$ cat src/rtl/uart_rx_packer.sv
// Oversampled 8N1 UART receiver that packs bytes LSB-first into 32-bit words.
// Define UART_RX_PARITY_EN to add an even-parity bit between data and stop.
module uart_rx_packer #(
    parameter int OVERSAMPLE = 16,
    parameter int IDLE_BITS  = 10
) (
    input  logic        clk_i,
    input  logic        reset_i,
    input  logic [31:0] prescaler,
    input  logic        rx_i,
    output logic [31:0] data_o,
    output logic [2:0]  width_o,
    output logic        valid_o,
    input  logic        ready_i,
    output logic        frame_err_o,
    output logic        overrun_o,
    output logic        parity_err_o
);
    localparam int SW = $clog2(OVERSAMPLE);
    localparam logic [SW-1:0] HALF_M1 = SW'(OVERSAMPLE / 2 - 1);
    localparam logic [SW-1:0] FULL_M1 = SW'(OVERSAMPLE - 1);
    localparam int IDLE_TICKS = IDLE_BITS * OVERSAMPLE;
    localparam int IW = $clog2(IDLE_TICKS + 1);
    localparam logic [IW-1:0] IDLE_MAX = IW'(IDLE_TICKS);

    localparam logic [2:0] S_IDLE  = 3'd0;
    localparam logic [2:0] S_START = 3'd1;
    localparam logic [2:0] S_DATA  = 3'd2;
    localparam logic [2:0] S_STOP  = 3'd4;
    localparam logic [2:0] S_BREAK = 3'd5;
`ifdef UART_RX_PARITY_EN
    localparam logic [2:0] S_PAR   = 3'd3;
`endif

    logic          r_rx_meta, r_rxs, r_rxs_d;
    logic [31:0]   r_presc, r_tick_cnt;
    logic [2:0]    r_state;
    logic [SW-1:0] r_sub;
    logic [2:0]    r_bit;
    logic [7:0]    r_shift;
    logic          r_par_bad;
    logic [IW-1:0] r_idle;
    logic          r_idle_run;
    logic [31:0]   r_pack;
    logic [2:0]    r_cnt;
    logic [31:0]   r_data;
    logic [2:0]    r_width;
    logic          r_valid;
    logic          r_ferr, r_ovr;

    logic w_tick, w_fall, w_sample, w_stop_smp;
    logic w_accept, w_timeout, w_want_move, w_move, w_hold_free;

    assign w_tick      = (r_tick_cnt == r_presc);
    assign w_fall      = r_rxs_d && !r_rxs;
    assign w_sample    = w_tick &&
                         (r_sub == ((r_state == S_START) ? HALF_M1 : FULL_M1));
    assign w_stop_smp  = w_sample && (r_state == S_STOP);
    assign w_accept    = w_stop_smp && r_rxs && !r_par_bad;
    assign w_timeout   = r_idle_run && (r_idle == IDLE_MAX);
    assign w_want_move = (r_cnt == 3'd4) || (w_timeout && (r_cnt != 3'd0));
    assign w_hold_free = !r_valid || ready_i;
    assign w_move      = w_want_move && w_hold_free;

    always_ff @(posedge clk_i) begin
        if (reset_i) begin
            r_rx_meta  <= 1'b1;
            r_rxs      <= 1'b1;
            r_rxs_d    <= 1'b1;
            r_tick_cnt <= '0;
            r_presc    <= prescaler;
        end else begin
            r_rx_meta <= rx_i;
            r_rxs     <= r_rx_meta;
            r_rxs_d   <= r_rxs;
            // New divider is latched only on wrap so a running count never overshoots it
            if (w_tick) begin
                r_tick_cnt <= '0;
                r_presc    <= prescaler;
            end else begin
                r_tick_cnt <= r_tick_cnt + 32'd1;
            end
        end
    end

    always_ff @(posedge clk_i) begin
        if (reset_i) begin
            r_state   <= S_IDLE;
            r_sub     <= '0;
            r_bit     <= '0;
            r_shift   <= '0;
            r_par_bad <= 1'b0;
        end else begin
            if (w_tick)
                r_sub <= w_sample ? '0 : r_sub + 1'b1;
            case (r_state)
                S_IDLE: if (w_fall) begin
                    r_state   <= S_START;
                    r_sub     <= '0;
                    r_par_bad <= 1'b0;
                end
                S_START: if (w_sample) begin
                    r_state <= r_rxs ? S_IDLE : S_DATA;
                    r_bit   <= '0;
                end
                S_DATA: if (w_sample) begin
                    r_shift <= {r_rxs, r_shift[7:1]};
                    r_bit   <= r_bit + 3'd1;
`ifdef UART_RX_PARITY_EN
                    if (r_bit == 3'd7) r_state <= S_PAR;
                end
                S_PAR: if (w_sample) begin
                    r_par_bad <= r_rxs ^ (^r_shift);
                    r_state   <= S_STOP;
`else
                    if (r_bit == 3'd7) r_state <= S_STOP;
`endif
                end
                S_STOP: if (w_sample)
                    r_state <= r_rxs ? S_IDLE : S_BREAK;
                S_BREAK: if (r_rxs)
                    r_state <= S_IDLE;
                default: r_state <= S_IDLE;
            endcase
        end
    end

    always_ff @(posedge clk_i) begin
        if (reset_i) begin
            r_idle     <= '0;
            r_idle_run <= 1'b0;
        end else if (r_state == S_IDLE && w_fall) begin
            r_idle     <= '0;
            r_idle_run <= 1'b0;
        end else if (w_stop_smp) begin
            r_idle     <= '0;
            r_idle_run <= 1'b1;
        end else if (w_tick && r_idle_run && r_idle != IDLE_MAX) begin
            r_idle <= r_idle + 1'b1;
        end
    end

    always_ff @(posedge clk_i) begin
        if (reset_i) begin
            r_pack  <= '0;
            r_cnt   <= '0;
            r_data  <= '0;
            r_width <= '0;
            r_valid <= 1'b0;
            r_ferr  <= 1'b0;
            r_ovr   <= 1'b0;
        end else begin
            r_ferr <= w_stop_smp && !r_rxs;
            r_ovr  <= w_accept && (r_cnt == 3'd4) && !w_move;
            // A byte landing on a move cycle starts the next word in lane 0
            if (w_accept) begin
                if (w_move) begin
                    r_pack <= {24'd0, r_shift};
                    r_cnt  <= 3'd1;
                end else if (r_cnt != 3'd4) begin
                    r_pack[{r_cnt[1:0], 3'b000} +: 8] <= r_shift;
                    r_cnt <= r_cnt + 3'd1;
                end
            end else if (w_move) begin
                r_pack <= '0;
                r_cnt  <= '0;
            end
            if (w_move) begin
                r_data  <= r_pack;
                r_width <= r_cnt;
                r_valid <= 1'b1;
            end else if (ready_i) begin
                r_valid <= 1'b0;
            end
        end
    end

`ifdef UART_RX_PARITY_EN
    logic r_perr;
    always_ff @(posedge clk_i) begin
        if (reset_i) r_perr <= 1'b0;
        else         r_perr <= w_stop_smp && r_rxs && r_par_bad;
    end
    assign parity_err_o = r_perr;
`else
    assign parity_err_o = 1'b0;
`endif

    assign data_o      = r_data;
    assign width_o     = r_width;
    assign valid_o     = r_valid;
    assign frame_err_o = r_ferr;
    assign overrun_o   = r_ovr;
endmodule

$ cat config.mk
export PLATFORM = asap7
export DESIGN_NAME = uart_rx_packer
export DESIGN_NICKNAME = d
export VERILOG_FILES = /design/src/rtl/uart_rx_packer.sv
export SDC_FILE = /design/constraint.sdc
export NUM_CORES = 1
export LEC_CHECK = 0
export CELL_PAD_IN_SITES_DETAIL_PLACEMENT = 1
export CELL_PAD_IN_SITES_GLOBAL_PLACEMENT = 1
export CORE_MARGIN = 2
export CORE_UTILIZATION = 54
export CORNER = TC
export DETAILED_ROUTE_END_ITERATION = 8
export DONT_BUFFER_PORTS = 1
export PLACE_DENSITY_LB_ADDON = 0.3
export SLEW_MARGIN = 40
export SYNTH_ARGS = -nofsm -noshare
export SYNTH_HDL_FRONTEND = slang
export SYNTH_SLANG_ARGS = --single-unit
export TNS_END_PERCENT = 5
$ cat constraint.sdc
# times in ps, capacitances in fF
create_clock -name clk_i -period 707 [get_ports clk_i]
set_clock_uncertainty 15 [all_clocks]
set_input_delay 141.4 -clock clk_i [delete_from_list [all_inputs] [get_ports clk_i]]
set_output_delay 141.4 -clock clk_i [all_outputs]
set_load 5 [all_outputs]
==> results of run 1 <==
[power by group]
group | switching (uW) | internal (uW) | leakage (uW)
sequential | 6.83 | 287 | 0.0369
clock | 107 | 161 | 0.00862
combinational | 14.9 | 18.5 | 0.0578
total | 129 | 466 | 0.103
[synthesized netlist by cell type (all sizes together)]
cell type | count | share of area (%)
AND4 | 3 | 0.29
AOI211 | 1 | 0.17
DFFHQN | 167 | 47
AOI21 | 4 | 0.45
NAND2 | 89 | 7.4
NOR2 | 39 | 3.3
AO32 | 2 | 0.22
OA21 | 14 | 1.4
NOR3 | 3 | 0.46
OR4 | 14 | 1.4
AND2 | 10 | 0.89
OR5 | 11 | 1.2
XNOR2 | 5 | 0.77
AND3 | 49 | 4.1
XOR2 | 39 | 6.0
TIELO | 1 | 0.042
OAI21 | 15 | 1.7
OA31 | 1 | 0.21
INV | 77 | 3.2
BUF | 50 | 3.7
OAI22 | 1 | 0.14
OR3 | 25 | 2.1
AO21 | 42 | 3.5
AND5 | 1 | 0.11
OR2 | 19 | 1.6
OA211 | 82 | 9.1
[kinds of logic (layout without fill, tap and decap cells)]
| group | after synthesis | count (layout) | share of synthesized area (%) |
|---|---|---|---|
| flip-flops | 167 | 167 | 46.6 |
| buffers and inverters | 127 | 116 | 6.90 |
| other | 1 | 1 | 0.0418 |
| XOR/XNOR | 44 | 44 | 6.75 |
| AND/OR/NAND/NOR | 263 | 263 | 22.8 |
| AO/OA/AOI/OAI | 162 | 162 | 16.9 |
[flip-flops by register name (all words and copies together) (netlist names), 4 cells and up]
signal,flops
data_o,32
r_pack,32
r_presc,32
r_tick_cnt,32
r_idle,8
r_shift,8
r_sub,4
[layout make-up]
class	count	area, um2
tap	100	2.92
clock buffer	28	5.47
multi-input combinational	469	48.6
sequential	167	48.7
inverter	77	3.38
tie	1	0.0437
fill	1253	75.9
clock inverter	4	0.452
timing repair buffer	7	1.20
[worst max-delay path, stage by stage, from the launching register on]
cell and delay [ps]:
DFFHQNx1 70, XOR2x2 38, OR4x1 37, OR5x1 50, OR4x1 92, OR5x1 116, XNOR2x2 47, AND2x2 20
[stage by stage]
step / cell area (um2) / util (%) / std cells / power [uW] / hold WS, ps
floorplan: 105 / - / 764 / 333 / 30.7
detailed placement: 105 / 56.2 / 821 / 336 / 31.4
finish: 111 / 59.3 / 853 / 595 / 27.1
global placement: 104 / 55.7 / 817 / 334 / 31.8
CTS: 111 / 59.3 / 853 / 597 / 26.8
global route: 111 / 59.3 / 853 / 606 / 28.8
[worst min-delay path by stage]
stage,to,start,slack [ps],depth (start not counted)
after global routing,r_rxs,r_rx_meta,29,1
after detailed placement,r_rxs,r_rx_meta,31,1
after global placement,r_rxs,r_rx_meta,32,1
after floorplan,r_rxs,r_rx_meta,31,1
after CTS,r_rxs,r_rx_meta,27,1
final,r_rxs,r_rx_meta,27,1
[per-layer routing]
layer / part of all wire [%] / global-route usage [%]
M7: 0 / 0
M4: 7.6 / 2.92
M2: 38 / 14.4
M6: 0 / 0
M3: 51 / 14.6
M5: 3.6 / 2.28
==> flow_metrics.env, run 1 <==
export IMPL_status="completed"
export IMPL_cts_hold_fix_buffers=0
export IMPL_clock_latency_ps=84
export IMPL_r2r_end="r_cnt[2]"
export IMPL_diodes=0
export IMPL_place_ws_ps=203
export IMPL_vias_per_cell=7.30
export IMPL_syn_nets=800
export IMPL_synth_cells=764
export IMPL_final_cell_mix="167 x DFFHQNx1, 89 x NAND2x1, 82 x OA211x2"
export IMPL_dieWidth_um=17.9
export IMPL_rsz0062_at_grt="false"
export IMPL_io_buffers=0
export IMPL_coreArea_um2=187
export IMPL_synth_area_um2=105
export IMPL_drive_gt1_share_pct=27.9
export IMPL_path_clk_slew_ps=16
export IMPL_crit_required_ps=761
export IMPL_drt_iter0_drc=171
export IMPL_critPathKind="flop to flop"
export IMPL_cp_end_kind="flop"
export IMPL_cts_setup_buffers=0
export IMPL_std_cell_rows=50
export IMPL_setup_tns_ps=0
export IMPL_setup_ws_ps=201
export IMPL_wire_per_inst_um=2.17
export IMPL_max_freq_mhz=1970
export IMPL_fin_crit_ps=506
export IMPL_area_delta_synth_final_pct=5.93
export IMPL_pin_count=75
export IMPL_cts_resized_gates=0
export IMPL_cts_tree="built"
export IMPL_hpwl_um=1340
export IMPL_grt_max_degree=68
export IMPL_min_path_type="flop to flop"
export IMPL_period_share_pct=71.6
export IMPL_setup_violations=0
export IMPL_hold_violations=0
export IMPL_yosysWarnings=1
export IMPL_wl_m3_um=940
export IMPL_nets=776
export IMPL_drc=0
export IMPL_htreeDepth=4
export IMPL_r2r_start="r_tick_cnt[5]"
export IMPL_p_leak_uw=0.103
export IMPL_wl_m2_um=706
export IMPL_clock_path_buffers=2
export IMPL_initial_core_util_pct=56.0
export IMPL_route_m4_wl_um=141
export IMPL_numCtsBuffers=17
export IMPL_maxCapViolCount=0
export IMPL_dieArea_um2=321
export IMPL_synth_avg_cell_area_um2=0.137
export IMPL_clk_root_buffer_cell="BUFx4"
export IMPL_layout_commonest_cell="DFFHQNx1"
export IMPL_synth_seq_area_share_pct=46.6
export IMPL_report_final_slew_viol_count=0
export IMPL_overflow=0
export IMPL_ir_worst_vdd_mv=2.38
export IMPL_synth_seq_cells=167
export IMPL_ys_types=29
export IMPL_cp_max_fo=20
export IMPL_grt_pass1_wl_um=2990
export IMPL_wirelength_um=1860
export IMPL_crit_end="r_cnt[2]"
export IMPL_crit_start="r_tick_cnt[5]"
export IMPL_grt_total_usage_pct=7.04
export IMPL_drtAntennaViolNets=0
export IMPL_power_density_nw_per_um2=5370
export IMPL_first_pass_iters=4
export IMPL_cp_arrival_ps=560
export IMPL_rrSetupSlack_ps=201
export IMPL_die_h_um=17.9
export IMPL_start_kind="flop"
export IMPL_cts_sink_count=167
export IMPL_num_vias=6225
export IMPL_grt_pass1_vias=6130
export IMPL_relSlewSlack_pct=45.1
export IMPL_worst_pin_slew_ps=176
export IMPL_gp_routability_congestion=0.549
export IMPL_rr_worst_depth=7
No activity file was read; power rests on OpenSTA's default activity.
==> inputs of run 2 (changes only) <==
CORE_UTILIZATION = 51   (was 54)
clock period = 490 ps   (was 707 ps; I/O delays follow)
==> flow_metrics.env, run 2 (synthesis gave the netlist of run 1 again) <==
export IMPL_status="completed"
export IMPL_grt_pass1_wl_um=3140
export IMPL_path_clk_slew_ps=17
export IMPL_p_leak_uw=0.104
export IMPL_n_fill_cell=1333
export IMPL_worst_pin_slew_ps=131
export IMPL_max_freq_mhz=2250
export IMPL_htreeDepth=4
export IMPL_clock_path_buffers=2
export IMPL_numCtsBuffers=17
export IMPL_maxCapViolCount=0
export IMPL_initial_core_util_pct=52.2
export IMPL_diodes=0
export IMPL_crit_required_ps=545
export IMPL_r2r_start="r_tick_cnt[5]"
export IMPL_relSlewSlack_pct=59.0
export IMPL_setup_ws_ps=44.8
export IMPL_setup_violations=0
export IMPL_gp_routability_congestion=0.545
export IMPL_hold_violations=0
export IMPL_grt_total_usage_pct=7.01
export IMPL_regArea_um2=48.7
export IMPL_vias_per_cell=7.19
export IMPL_wl_m2_um=721
export IMPL_nets=815
export IMPL_rr_worst_depth=7
export IMPL_period_share_pct=90.9
export IMPL_layout_commonest_cell="DFFHQNx1"
export IMPL_rrSetupSlack_ps=45
export IMPL_power_density_nw_per_um2=7260
export IMPL_hpwl_um=1380
export IMPL_whs_ps=11.3
export IMPL_drtAntennaViolNets=0
export IMPL_power_uw=819
export IMPL_crit_start="r_tick_cnt[5]"
export IMPL_cts_tree="built"
export IMPL_wl_m3_um=1020
export IMPL_clock_latency_ps=85
export IMPL_grt_pass1_vias=6410
export IMPL_critPathKind="flop to flop"
export IMPL_finalNonFillerCells=895
export IMPL_place_ws_ps=46.8
export IMPL_wirelength_um=1930
export IMPL_io_buffers=0
export IMPL_place_inst=829
export IMPL_min_delay_start="reset_i"
export IMPL_pin_count=75
export IMPL_coreArea_um2=200
export IMPL_route_m4_wl_um=118
export IMPL_clk_root_buffer_cell="BUFx4"
export IMPL_ir_worst_vdd_mv=2.64
export IMPL_rsz0062_at_grt="false"
export IMPL_dieArea_um2=336
export IMPL_cp_end_kind="flop"
export IMPL_cp_max_fo=16
export IMPL_die_h_um=18.3
export IMPL_area_delta_synth_final_pct=7.78
export IMPL_dieWidth_um=18.3
export IMPL_setup_tns_ps=0
export IMPL_cp_arrival_ps=500
export IMPL_overflow=0
export IMPL_routed_top_layer="M5"
export IMPL_grt_max_degree=54
export IMPL_drc=0
export IMPL_drive_gt1_share_pct=31.4
export IMPL_worstHoldPathCells=2
export IMPL_final_cell_mix="167 x DFFHQNx1, 89 x NAND2x1, 82 x OA211x2"
export IMPL_wire_per_inst_um=2.16
export IMPL_min_path_type="input port to flop"
export IMPL_r2r_end="r_pack[19]"
export IMPL_start_kind="flop"
export IMPL_first_pass_iters=4
export IMPL_std_cell_rows=52
export IMPL_drt_iter0_drc=210
export IMPL_multiInputGateArea_um2=48.6
export IMPL_report_final_slew_viol_count=0
export IMPL_holdPathEnd="r_cnt[0]"
export IMPL_num_vias=6431
export IMPL_cts_sink_count=167
export IMPL_fin_crit_ps=445
run 2: cell count changes in the layout (fill, tap and decap cells not counted), sizes merged:
cell,previous run,this run
BUF,35,69
INV,81,84
CKINVDC,0,1
run 2: cell type report:
class,instances,area share [%]
timing repair buffer,46,3.27
clock buffer,23,3.82
clock inverter,8,0.841
inverter,77,3.00
tap,104,2.69
sequential,167,43.2
multi-input combinational,469,43.1
tie,1,0.0388
run 2: repair_timing:
action | in CTS | in global routing
hold buffers | 26 | 9
hold endpoints to repair | 27 | 8
setup buffers | 0 | 0
resized for setup | 0 | 0
run 2: critical path, stage by stage (launching register included):
cell      delay, ps
DFFHQNx1         70
XOR2x2           37
OR4x1            39
OR5x1            52
OR4x1            55
OR5x1           102
NAND2x1          27
OA211x2          31
run 2: per-stage QoR:
step           utilization, %  area, um2
2_1_floorplan               -        105
3_3_place_gp             52.4        105
3_5_place_dp             52.4        105
4_1_cts                  56.0        112
5_1_grt                  56.3        113
6_report                 56.3        113
run 2: power by group:
group / switching (uW) / leakage, uW / internal [uW]
Clock: 156 / 0.00718 / 187
Sequential: 9.99 / 0.0369 / 414
Combinational: 22.9 / 0.0604 / 29.3
Total: 189 / 0.104 / 629
run 2: metal layers:
layer / vias up / track usage, %
M3: 232 / 15.1
M5: 0 / 2.50
M6: 0 / 0
M2: 3537 / 13.9
M1: 2601 / -
M4: 61 / 2.52
M7: - / 0
run 2: worst max path at each step:
| stage | to |
|---|---|
| after floorplan | r_tick_cnt[31] |
| after global routing | r_pack[19] |
| after global placement | r_pack[21] |
| final | r_pack[19] |
| after CTS | r_pack[19] |
| after detailed placement | r_pack[8] |
==> inputs of run 3 (changes only) <==
GPL_TIMING_DRIVEN = 0   (was unset)
MAX_ROUTING_LAYER = M5   (was unset)
==> flow_metrics.env, run 3 (synthesis gave the netlist of run 1 again) <==
export IMPL_drtAntennaViolNets=0
export IMPL_initial_core_util_pct=52.2
export IMPL_cts_setup_buffers=0
export IMPL_cp_end_kind="flop"
export IMPL_hold_violations=0
export IMPL_cp_max_fo=9
export IMPL_num_vias=6686
export IMPL_relSlewSlack_pct=78.6
export IMPL_numCtsBuffers=17
export IMPL_cp_arrival_ps=531
export IMPL_setup_ws_ps=14.6
export IMPL_ir_worst_vdd_mv=2.44
export IMPL_p_leak_uw=0.110
export IMPL_grt_use_m3_pct=17.0
export IMPL_multiInputGateArea_um2=48.6
export IMPL_final_cell_mix="167 x DFFHQNx1, 89 x NAND2x1, 82 x OA211x2"
export IMPL_area_delta_synth_final_pct=11.3
export IMPL_maxCapViolCount=0
export IMPL_drt_iter0_drc=201
export IMPL_dieWidth_um=18.3
export IMPL_wirelength_um=2110
export IMPL_cts_tree="built"
export IMPL_fin_crit_ps=475
export IMPL_rr_worst_depth=9
export IMPL_pin_count=75
export IMPL_htreeDepth=4
export IMPL_clock_latency_ps=85
export IMPL_whs_ps=6.15
export IMPL_clk_root_buffer_cell="BUFx4"
export IMPL_utilization_pct=58.1
export IMPL_layout_commonest_cell="DFFHQNx1"
export IMPL_report_final_slew_viol_count=0
export IMPL_drive_gt1_share_pct=34.3
export IMPL_hpwl_um=1550
export IMPL_crit_required_ps=546
export IMPL_critPathKind="flop to flop"
export IMPL_clock_path_buffers=2
export IMPL_worstHoldPathCells=1
export IMPL_grt_total_usage_pct=9.86
export IMPL_start_kind="flop"
export IMPL_grt_pass1_wl_um=3340
export IMPL_grt_pass1_vias=6648
export IMPL_diodes=0
export IMPL_setup_tns_ps=0
export IMPL_die_h_um=18.3
export IMPL_drc=0
export IMPL_min_path_type="input port to flop"
export IMPL_regArea_um2=48.7
export IMPL_first_pass_iters=4
export IMPL_worst_pin_slew_ps=68.6
export IMPL_overflow=0
export IMPL_nets=851
export IMPL_setup_violations=0
export IMPL_path_clk_slew_ps=16
export IMPL_vias_per_cell=7.17
export IMPL_power_density_nw_per_um2=7600
export IMPL_n_fill_cell=1334
export IMPL_m4_usage_pct=2.58
export IMPL_std_cell_rows=52
export IMPL_period_share_pct=97.0
export IMPL_grt_max_degree=17
export IMPL_max_freq_mhz=2100
export IMPL_power_uw=885
export IMPL_cts_resized_gates=0
export IMPL_wire_per_inst_um=2.27
export IMPL_coreArea_um2=200
export IMPL_rsz0062_at_grt="false"
export IMPL_status="completed"
export IMPL_place_ws_ps=14.8
export IMPL_busiest_layer="M3"
export IMPL_gp_routability_congestion=0.608
export IMPL_dieArea_um2=336
export IMPL_cts_sink_count=167
export IMPL_io_buffers=0
export IMPL_use_m2_pct=14.5
run 3: cell count changes in the layout (fill, tap and decap cells not counted), sizes merged:
cell,delta
BUF,+41
INV,-4
run 3: metrics by stage:
stage	cells	cell area, um2
2_1_floorplan	764	105
3_3_place_gp	868	108
3_5_place_dp	868	108
4_1_cts	916	115
5_1_grt	932	116
6_report	932	116
run 3: what timing repair did:
item	CTS	global route
endpoints found under the hold margin	16	16
hold buffers	16	16
endpoints found under the setup margin	0	0
run 3: worst max-delay path, stage by stage (launching register included):
cell      delay [ps]
DFFHQNx1          74
OR5x1             65
OR5x1             74
OR3x1             40
BUFx6f            23
OR3x1             32
BUFx6f            22
OR5x1             54
XOR2x2            39
AND2x4            18
run 3: worst paths after layout:
| kind | from | to | slack, ps |
|---|---|---|---|
| max | r_tick_cnt[0] | r_tick_cnt[31] | 15 |
| min | rx_i | r_rx_meta | 6 |
| max reg2reg | r_tick_cnt[0] | r_tick_cnt[31] | 15 |
| min reg2reg | r_rx_meta | r_rxs | 32 |
run 3: cell type report:
class / count / share of cell area, %
buffer: 50 / 3.31
clock buffer: 28 / 4.98
clock inverter: 4 / 0.526
inverter: 77 / 2.90
multi-input combinational: 469 / 41.8
sequential: 167 / 41.9
tap: 104 / 2.61
tie: 1 / 0.0376
timing repair buffer: 32 / 2.01
run 3: layer usage:
metal,up-vias,routed length (um)
M1,2674,-
M2,3672,783
M3,256,1120
M4,84,130
M5,0,83
M6,0,0
M7,-,0
run 3: power by group:
group	leakage (uW)	switching, uW	internal [uW]
Clock	0.00915	157	249
Combinational	0.0641	26.2	30.9
Sequential	0.0369	8.04	413
Total	0.110	191	693
